<file path="src/rtl/pc_unit_if.sv">
// pc_unit_if: fetch-side bus of the program counter unit.
//   master : redirect/control sources (stall, pc_src, imm, rs1, halt_req, resume),
//            observes pc, pc_plus4, pc_valid, misaligned, bad_addr
//   slave  : the pc_unit itself
interface pc_unit_if #(
   parameter int WIDTH = 32
);
   logic             stall;
   logic [1:0]       pc_src;
   logic [31:0]      imm;
   logic [WIDTH-1:0] rs1;
   logic             halt_req;
   logic             resume;
   logic [WIDTH-1:0] pc;
   logic [WIDTH-1:0] pc_plus4;
   logic             pc_valid;
   logic             misaligned;
   logic [WIDTH-1:0] bad_addr;
   modport master (
      output stall, pc_src, imm, rs1, halt_req, resume,
      input  pc, pc_plus4, pc_valid, misaligned, bad_addr
   );
   modport slave (
      input  stall, pc_src, imm, rs1, halt_req, resume,
      output pc, pc_plus4, pc_valid, misaligned, bad_addr
   );
endinterface

</file>
<file path="src/rtl/pc_unit.sv">
// pc_unit: program counter with BOOT/RUN/HALT sequencing, branch/JALR/trap redirect.
//   clk, rst : clock and synchronous active-high reset
//   bus      : pc_unit_if.slave (stall, pc_src, imm, rs1, halt_req, resume in;
//              pc, pc_plus4, pc_valid, misaligned, bad_addr out)
//   Optional macro PC_MISALIGN_TRAP_EN: a misaligned 01/10 target traps instead,
//   pulsing misaligned and capturing the target in bad_addr; otherwise both tie to 0.
module pc_unit #(
   parameter int          WIDTH        = 32,
   parameter logic [31:0] RESET_VECTOR = 32'h0000_0000,
   parameter logic [31:0] TRAP_VECTOR  = 32'h0000_0100
) (
   input logic      clk,
   input logic      rst,
   pc_unit_if.slave bus
);
   typedef enum logic [1:0] {BOOT, RUN, HALT} state_t;
   localparam logic [WIDTH-1:0] RST_PC  = RESET_VECTOR[WIDTH-1:0];
   localparam logic [WIDTH-1:0] TRAP_PC = TRAP_VECTOR[WIDTH-1:0];
   state_t           state, state_n;
   logic [WIDTH-1:0] pc_q, pc_n;
   logic [WIDTH-1:0] imm_w, br_tgt, jr_sum, target;
   logic             trap;
   // truncating to WIDTH bits keeps two's-complement wrap for narrow PCs
   assign imm_w  = bus.imm[WIDTH-1:0];
   assign br_tgt = pc_q + imm_w;
   assign jr_sum = bus.rs1 + imm_w;
   assign target = bus.pc_src == 2'b01 ? br_tgt : {jr_sum[WIDTH-1:1], 1'b0};
   assign trap   = bus.pc_src == 2'b11 && state != BOOT;
   assign bus.pc       = pc_q;
   assign bus.pc_plus4 = pc_q + WIDTH'(4);
   assign bus.pc_valid = state == RUN;
`ifdef PC_MISALIGN_TRAP_EN
   logic             mis_q, mis_n;
   logic [WIDTH-1:0] bad_q, bad_n;
   assign bus.misaligned = mis_q;
   assign bus.bad_addr   = bad_q;
`else
   assign bus.misaligned = 1'b0;
   assign bus.bad_addr   = '0;
`endif
   always_ff @(posedge clk) begin
      if (rst) begin
         state <= BOOT;
         pc_q  <= RST_PC;
`ifdef PC_MISALIGN_TRAP_EN
         mis_q <= 1'b0;
         bad_q <= '0;
`endif
      end else begin
         state <= state_n;
         pc_q  <= pc_n;
`ifdef PC_MISALIGN_TRAP_EN
         mis_q <= mis_n;
         bad_q <= bad_n;
`endif
      end
   end
   // priority: trap, halt_req, stall, then the normal next-PC select
   always_comb begin
      state_n = state;
      pc_n    = pc_q;
`ifdef PC_MISALIGN_TRAP_EN
      mis_n   = 1'b0;
      bad_n   = bad_q;
`endif
      if (state == BOOT) begin
         state_n = RUN;
      end else if (trap) begin
         state_n = RUN;
         pc_n    = TRAP_PC;
      end else if (state == HALT) begin
         state_n = bus.halt_req || !bus.resume ? HALT : RUN;
      end else if (bus.halt_req) begin
         state_n = HALT;
      end else if (!bus.stall) begin
         pc_n = bus.pc_src == 2'b00 ? bus.pc_plus4 : target;
`ifdef PC_MISALIGN_TRAP_EN
         if (bus.pc_src != 2'b00 && target[1:0] != 2'b00) begin
            pc_n  = TRAP_PC;
            mis_n = 1'b1;
            bad_n = target;
         end
`endif
      end
   end
endmodule

</file>
<file path="src/flat_wrapper.sv">
// flat-port wrapper written by rule: the top's interface ports become plain ports
module pc_unit_flat 
#(
   parameter int          WIDTH        = 32,
   parameter logic [31:0] RESET_VECTOR = 32'h0000_0000,
   parameter logic [31:0] TRAP_VECTOR  = 32'h0000_0100
)
  (clk, rst, bus_stall, bus_pc_src, bus_imm, bus_rs1, bus_halt_req, bus_resume, bus_pc, bus_pc_plus4, bus_pc_valid, bus_misaligned, bus_bad_addr);
  pc_unit_if #(.WIDTH(WIDTH)) bus_i ();
  input logic clk;
  input logic rst;
  input wire logic [$bits(bus_i.stall)-1:0] bus_stall;
  input wire logic [$bits(bus_i.pc_src)-1:0] bus_pc_src;
  input wire logic [$bits(bus_i.imm)-1:0] bus_imm;
  input wire logic [$bits(bus_i.rs1)-1:0] bus_rs1;
  input wire logic [$bits(bus_i.halt_req)-1:0] bus_halt_req;
  input wire logic [$bits(bus_i.resume)-1:0] bus_resume;
  output wire logic [$bits(bus_i.pc)-1:0] bus_pc;
  output wire logic [$bits(bus_i.pc_plus4)-1:0] bus_pc_plus4;
  output wire logic [$bits(bus_i.pc_valid)-1:0] bus_pc_valid;
  output wire logic [$bits(bus_i.misaligned)-1:0] bus_misaligned;
  output wire logic [$bits(bus_i.bad_addr)-1:0] bus_bad_addr;
  assign bus_i.stall = bus_stall;
  assign bus_i.pc_src = bus_pc_src;
  assign bus_i.imm = bus_imm;
  assign bus_i.rs1 = bus_rs1;
  assign bus_i.halt_req = bus_halt_req;
  assign bus_i.resume = bus_resume;
  assign bus_pc = bus_i.pc;
  assign bus_pc_plus4 = bus_i.pc_plus4;
  assign bus_pc_valid = bus_i.pc_valid;
  assign bus_misaligned = bus_i.misaligned;
  assign bus_bad_addr = bus_i.bad_addr;
  pc_unit #(.WIDTH(WIDTH), .RESET_VECTOR(RESET_VECTOR), .TRAP_VECTOR(TRAP_VECTOR)) u_core (.clk(clk), .rst(rst), .bus(bus_i));
endmodule
</file>
<file path="config.mk">
export PLATFORM = ihp-sg13g2
export DESIGN_NAME = pc_unit_flat
export DESIGN_NICKNAME = d
export VERILOG_FILES = /design/src/rtl/pc_unit_if.sv /design/src/rtl/pc_unit.sv /design/src/flat_wrapper.sv
export SDC_FILE = /design/constraint.sdc
export NUM_CORES = 1
export LEC_CHECK = 0
export BUFFER_PORTS_ARGS = -buffer_cell sg13g2_buf_4
export CAP_MARGIN = 20
export CORE_AREA = 17 17 159 162
export CTS_CLUSTER_DIAMETER = 50
export CTS_CLUSTER_SIZE = 5
export DETAILED_ROUTE_END_ITERATION = 7
export DIE_AREA = 0 0 176 179
export GPL_ROUTABILITY_DRIVEN = 0
export PLACE_DENSITY = 0.84
export SETUP_SLACK_MARGIN = 0.15
export SLEW_MARGIN = 15
export SYNTH_ARGS = -nofsm -noshare
export SYNTH_HDL_FRONTEND = slang
export SYNTH_SLANG_ARGS = --single-unit
</file>
<file path="constraint.sdc">
create_clock -name clk -period 2.9 [get_ports clk]
set_clock_uncertainty 0.2 [all_clocks]
set_input_delay 0.145 -clock clk [delete_from_list [all_inputs] [get_ports clk]]
set_output_delay 0.145 -clock clk [all_outputs]
set_load 0.01 [all_outputs]
</file>
==> results.json, run 1 <==
{
  "cts_buffer_depth": 2,
  "power.density_nw_per_um2": 118,
  "initial_core_util": 0.579,
  "synth_area_leaders": "dfrbpq_1, xnor2_1, o21ai_1",
  "wl_metal2_um": 14600,
  "die_w_um": 176,
  "hold_violations": 0,
  "metal4_length_um": 1860,
  "wl_per_cell_um": 24.6,
  "core_um2": 19800,
  "rsz0062_at_grt": "yes",
  "drive_gt1_frac": 0.146,
  "crit_path_end_kind": "flop",
  "insertedDiodeCount": 0,
  "fin_crit_sh": 0.967,
  "setup_violations": 0,
  "dpl_cell_area_um2": 13000,
  "synth-seq-cells": 34,
  "overflow": 0,
  "clock_sinks": 34,
  "grt_use_total": 0.123,
  "dp.final_hpwl_um": 24200,
  "routed-wl-metal3_um": 13400,
  "cts_tree": "done",
  "drcViolationCount": 0,
  "syn_area_per_cell_um2": 11.3,
  "critPathRequiredTime_ns": 2.76,
  "nets": 1284,
  "syn_inst": 1015,
  "drt_iter0_markers": 504,
  "ys_types": 35,
  "setup_tns_ns": 0,
  "die_height_um": 179,
  "period_minus_slack_ns": 2.80,
  "ys_warn_count": 1,
  "p_switching_uw": 491,
  "fin_area_um2": 13800,
  "wl_um": 29900,
  "yosysSeqAreaShare": 0.145,
  "dr.pass1.iters": 5,
  "cellLeakagePower_uw": 0.449,
  "die_area_um2": 31500,
  "arrival_ns": 2.66,
  "p_sw_frac": 0.301,
  "yosysMostFrequentCell": "nor2_1",
  "grt_pass1_wl_um": 45500,
  "syn_area_um2": 11500,
  "ios": 169,
  "area_growth_pct": 20.3,
  "cts_buffers": 9,
  "status": "finished, final reports clean",
  "ant_nets": 0,
  "clkPwrFrac": 0.241,
  "cap_viol_max_count": 0,
  "clk_pin_slew_ns": 0.03,
  "root_buffer": "buf_8",
  "comb_power_share": 0.348,
  "min_path_type": "in -> reg",
  "vdd_drop_max_mv": 4.84,
  "start_kind": "flop",
  "antenna_found_initial": 0,
  "drv_fanout": 0,
  "critical_path_class": "reg -> reg",
  "synth.top_cell.area_share": 0.145,
  "rows": 37,
  "grt_max_degree": 9,
  "grt_pass1_vias": 7082,
  "io_buffers": 135,
  "viasPerCell": 6.12,
  "slew-limit-headroom": 0.791,
  "crit_fanout": 3,
  "synth_top_area_cell": "dfrbpq_1",
  "worstMarginPinSlew_ns": 0.525,
  "clk_latency_ns": 0.17,
  "dominantRegCellSynth": "dfrbpq_1",
  "dr_total_vias": 7451,
  "synthTopCellsByCount": "nor2_1, buf_1, xnor2_1",
  "tap_cells": 0,
  "fmax_mhz": 357,
  "htreeDepth": 3,
  "cellInternalPower_uw": 1140,
  "pwr-share-seq": 0.411,
  "finalMaxSlewViolations": 0
}
## power groups by stage
stage	registers (uW)	clock network [uW]	logic, uW
after floorplan	667	0	399
after global placement	674	0	528
after detailed placement	675	0	535
after CTS	669	395	545
after global routing	671	417	621
final	670	394	568
## cell families after synthesis
group | count (synthesis) | share of synthesized area
simple gates | 417 | 0.318
compound gates | 247 | 0.220
buf+inv | 180 | 0.142
xor+xnor | 128 | 0.162
flops | 34 | 0.145
mux | 7 | 0.0111
other cells | 2 | 0.00127
## stage by stage
step / util / power [uW] / hold WS (ns) / std cells / setup slack, ns
after floorplan: - / 1070 / 0.0677 / 1080 / 0.164
after global routing: 0.697 / 1710 / 0.0424 / 1217 / -0.0787
after global placement: 0.657 / 1200 / 0.103 / 1148 / 0.100
after CTS: 0.676 / 1610 / 0.0338 / 1173 / 0.151
final: 0.697 / 1630 / 0.0455 / 1217 / 0.0963
after detailed placement: 0.657 / 1210 / 0.103 / 1148 / -0.0134
## area by class of cell
class	count	area, um2
tie	67	486
multi-input combinational	799	8230
inverter	42	229
clock inverter	6	32.7
sequential	34	1680
timing repair buffer	260	2930
clock buffer	9	212
fill	1073	6010
## final timing paths
path / slack, ns / endpoint / cells past startpoint / startpoint
max reg2reg: 0.1 / u_core.bus.pc[24]$_SDFFE_PP0P_ / 19 / u_core.bus.pc[5]$_SDFFE_PP0P_
min: 0.05 / u_core.state[1]$_SDFFE_PP0P_ / 4 / bus_resume
max: 0.1 / u_core.bus.pc[24]$_SDFFE_PP0P_ / 19 / u_core.bus.pc[5]$_SDFFE_PP0P_
min reg2reg: 0.14 / u_core.bus.pc[3]$_SDFFE_PP0P_ / 2 / u_core.bus.pc[3]$_SDFFE_PP0P_
## layer usage
layer   track usage  up-vias  share of wire
Metal3        0.201      327           0.45
Metal5            0        -         0.0010
Metal2        0.300     3360           0.49
Metal4      0.00408        4          0.062
Metal1            -     3760              -
## what timing repair did
| item | in CTS | in global routing |
|---|---|---|
| endpoints found under the setup margin | 7 | 16 |
| hold buffers | 3 | 0 |
| hold endpoints to repair | 4 | 0 |
| resized for setup | 3 | 21 |
| pin swaps | 8 | 34 |
| setup buffers | 7 | 44 |
## flip-flops by register name (all words and copies together), names as in the netlist
register and count:
u_core.bus.pc 32, u_core.state 2
## worst max-delay path, cell delays in order, from the launching register on
cell	delay (ns)
dfrbpq_1	0.20
and4_1	0.22
nand4_1	0.19
buf_1	0.11
or4_1	0.23
nor3_2	0.14
and2_1	0.14
buf_1	0.08
buf_1	0.06
buf_1	0.07
buf_1	0.08
buf_1	0.08
buf_1	0.08
buf_1	0.07
nand2_1	0.08
xnor2_1	0.18
o21ai_1	0.11
a21o_1	0.14
o21ai_1	0.09
a21o_1	0.11
## cells in the final DEF, fill, tap and decap left out, types with 4 or more instances in the layout
master | netlist | layout
or3_1 | 6 | 6
nor4_1 | 6 | 4
nor3_2 | 1 | 5
mux2_1 | 7 | 7
o21ai_1 | 90 | 90
nor3_1 | 28 | 24
or2_1 | 23 | 23
xnor2_1 | 93 | 93
a21o_1 | 29 | 29
a221oi_1 | 23 | 23
tielo | 1 | 33
inv_1 | 42 | 48
buf_8 | 20 | 10
or4_1 | 4 | 4
buf_4 | 8 | 137
nand2b_1 | 20 | 20
or2_2 | 4 | 4
nor2b_1 | 13 | 13
tiehi | 1 | 34
and2_1 | 38 | 37
buf_1 | 102 | 116
nor2_1 | 110 | 108
a21oi_1 | 73 | 72
dfrbpq_2 | 0 | 6
xor2_1 | 35 | 35
nand2_1 | 83 | 83
nand3_1 | 28 | 28
nor2_2 | 3 | 5
and3_1 | 10 | 9
nand4_1 | 31 | 31
dfrbpq_1 | 34 | 28
a22oi_1 | 32 | 32
(Power assumes the default switching activity.)
==> inputs of run 2 (changes only) <==
--- a/config.mk
+++ b/config.mk
@@ -15,4 +15,5 @@
 export GPL_ROUTABILITY_DRIVEN = 0
 export PLACE_DENSITY = 0.84
+export REMOVE_ABC_BUFFERS = 1
 export SETUP_SLACK_MARGIN = 0.15
 export SLEW_MARGIN = 15
==> constraint.sdc (replaced) <==
create_clock -name clk -period 2.9 [get_ports clk]
set_clock_uncertainty 0.2 [all_clocks]
set_input_delay 0.87 -clock clk [delete_from_list [all_inputs] [get_ports clk]]
set_output_delay 0.87 -clock clk [all_outputs]
set_load 0.01 [all_outputs]
==> results.json, run 2 (synthesis gave the netlist of run 1 again) <==
{
  "die_height_um": 179,
  "fin_crit_sh": 1.30,
  "dr_total_vias": 10800,
  "cp-startpoint": "bus_rs1[11]",
  "rsz0062_at_grt": "yes",
  "min_from": "u_core.bus.pc[17]$_SDFFE_PP0P_",
  "ios": 169,
  "dp.cells": 1330,
  "rows": 37,
  "hold_violations": 0,
  "nets": 1606,
  "root_buffer": "buf_8",
  "cts_buffers": 9,
  "wl_um": 48900,
  "drt_iter0_markers": 1432,
  "cellLeakagePower_uw": 0.349,
  "status": "finished with violations",
  "r2r_start": "u_core.bus.pc[3]$_SDFFE_PP0P_",
  "slowest_delay_ns": 0.22,
  "slew-limit-headroom": 0.831,
  "stdcell_count": 1539,
  "ant_nets": 0,
  "critPathSlowestCell": "nand4_1",
  "htreeDepth": 3,
  "failed_checks": "negative setup slack",
  "wl_per_cell_um": 31.7,
  "worst_path_most_repeated_cell": "buf_1",
  "cts_tree": "done",
  "overflow": 0,
  "fmax_mhz": 265,
  "drv_fanout": 0,
  "start_kind": "input port",
  "grt_pass1_vias": 8657,
  "fin_area_um2": 16900,
  "cap_viol_max_count": 0,
  "viasPerCell": 6.99,
  "io_buffers": 135,
  "insertedDiodeCount": 0,
  "finalMaxSlewViolations": 0,
  "crit_path_end_kind": "flop",
  "utilization": 0.856,
  "dp.final_hpwl_um": 26600,
  "grt_use_total": 0.162,
  "antenna_found_initial": 0,
  "min_path_type": "reg -> reg",
  "grt_pass1_wl_um": 58800,
  "n_fill_cell": 654,
  "worst_slack_ns": -0.869,
  "clock_sinks": 34,
  "power.density_nw_per_um2": 112,
  "dpl_cell_area_um2": 14400,
  "die_area_um2": 31500,
  "initial_core_util": 0.579,
  "die_w_um": 176,
  "final_cell_mix": "buf_1, buf_4, nor2_1",
  "crit_fanout": 4,
  "hold_buffers": 0,
  "drive_gt1_frac": 0.188,
  "fin_hold_ws_ns": 0.150,
  "core_um2": 19800,
  "final_common_cell": "buf_1",
  "worstMarginPinSlew_ns": 0.425,
  "finalPower_uw": 1900,
  "drcViolationCount": 0,
  "period_minus_slack_ns": 3.77,
  "tap_cells": 0,
  "area_growth_pct": 47.8,
  "dr.pass1.iters": 5,
  "grt_max_degree": 9,
  "cts_buffer_depth": 2,
  "clk_latency_ns": 0.18,
  "critical_path_class": "in -> reg",
  "arrival_ns": 3.60,
  "vdd_drop_max_mv": 3.59,
  "clk_pin_slew_ns": 0.03,
  "critPathRequiredTime_ns": 2.73,
  "largest_reg_flops": 32,
  "setup_violations": 43
}
[run 2: critical path, delay by kind of cell]
| kind | cells | cell delay [ns] |
|---|---|---|
| AOI/OAI and AO/OA | 6 | 0.61 |
| xor gates and xnor gates | 1 | 0.11 |
| buffers and inverters | 19 | 1.47 |
| and+or+nand+nor | 4 | 0.54 |
[run 2: power breakdown]
group	switching, uW	total, uW	internal [uW]
Combinational	454	811	357
Sequential	12.7	667	654
Clock	191	426	235
Total	657	1900	1250
[run 2: path summary, 6_finish.rpt]
path | to | slack, ns | cells after the start
max | u_core.bus.pc[23]$_SDFFE_PP0P_ | -0.87 | 30
min | u_core.bus.pc[17]$_SDFFE_PP0P_ | 0.15 | 2
max reg2reg | u_core.bus.pc[30]$_SDFFE_PP0P_ | -0.21 | 18
min reg2reg | u_core.bus.pc[17]$_SDFFE_PP0P_ | 0.15 | 2
[run 2: what timing repair did]
item,in CTS,in global routing
setup endpoints to repair,35,43
resized for setup,76,77
endpoints found under the hold margin,0,0
setup buffers,140,54
pin swaps,85,70
[run 2: per-stage QoR]
step | TNS (ns) | worst slack [ns]
after global placement | -5.45 | -0.556
after floorplan | -1.49 | -0.317
after detailed placement | -6.64 | -0.602
after global routing | -23.53 | -0.843
final | -20.17 | -0.869
after CTS | -4.78 | -0.253
[run 2: cell type report]
| type | count | area, um2 | area share |
|---|---|---|---|
| Clock buffer | 9 | 212 | 0.0125 |
| Clock inverter | 6 | 32.7 | 0.00193 |
| Inverter | 42 | 229 | 0.0135 |
| Multi-Input combinational cell | 799 | 8440 | 0.498 |
| Sequential cell | 34 | 1670 | 0.0984 |
| Tie cell | 67 | 486 | 0.0287 |
| Timing Repair Buffer | 582 | 5880 | 0.347 |
[run 2: metal layers]
| metal | routed length (um) | part of all wire | GRT usage |
|---|---|---|---|
| Metal5 | 477 | 0.0098 | 0 |
| Metal4 | 11900 | 0.24 | 0.0360 |
| Metal3 | 17400 | 0.36 | 0.223 |
| Metal2 | 19100 | 0.39 | 0.420 |
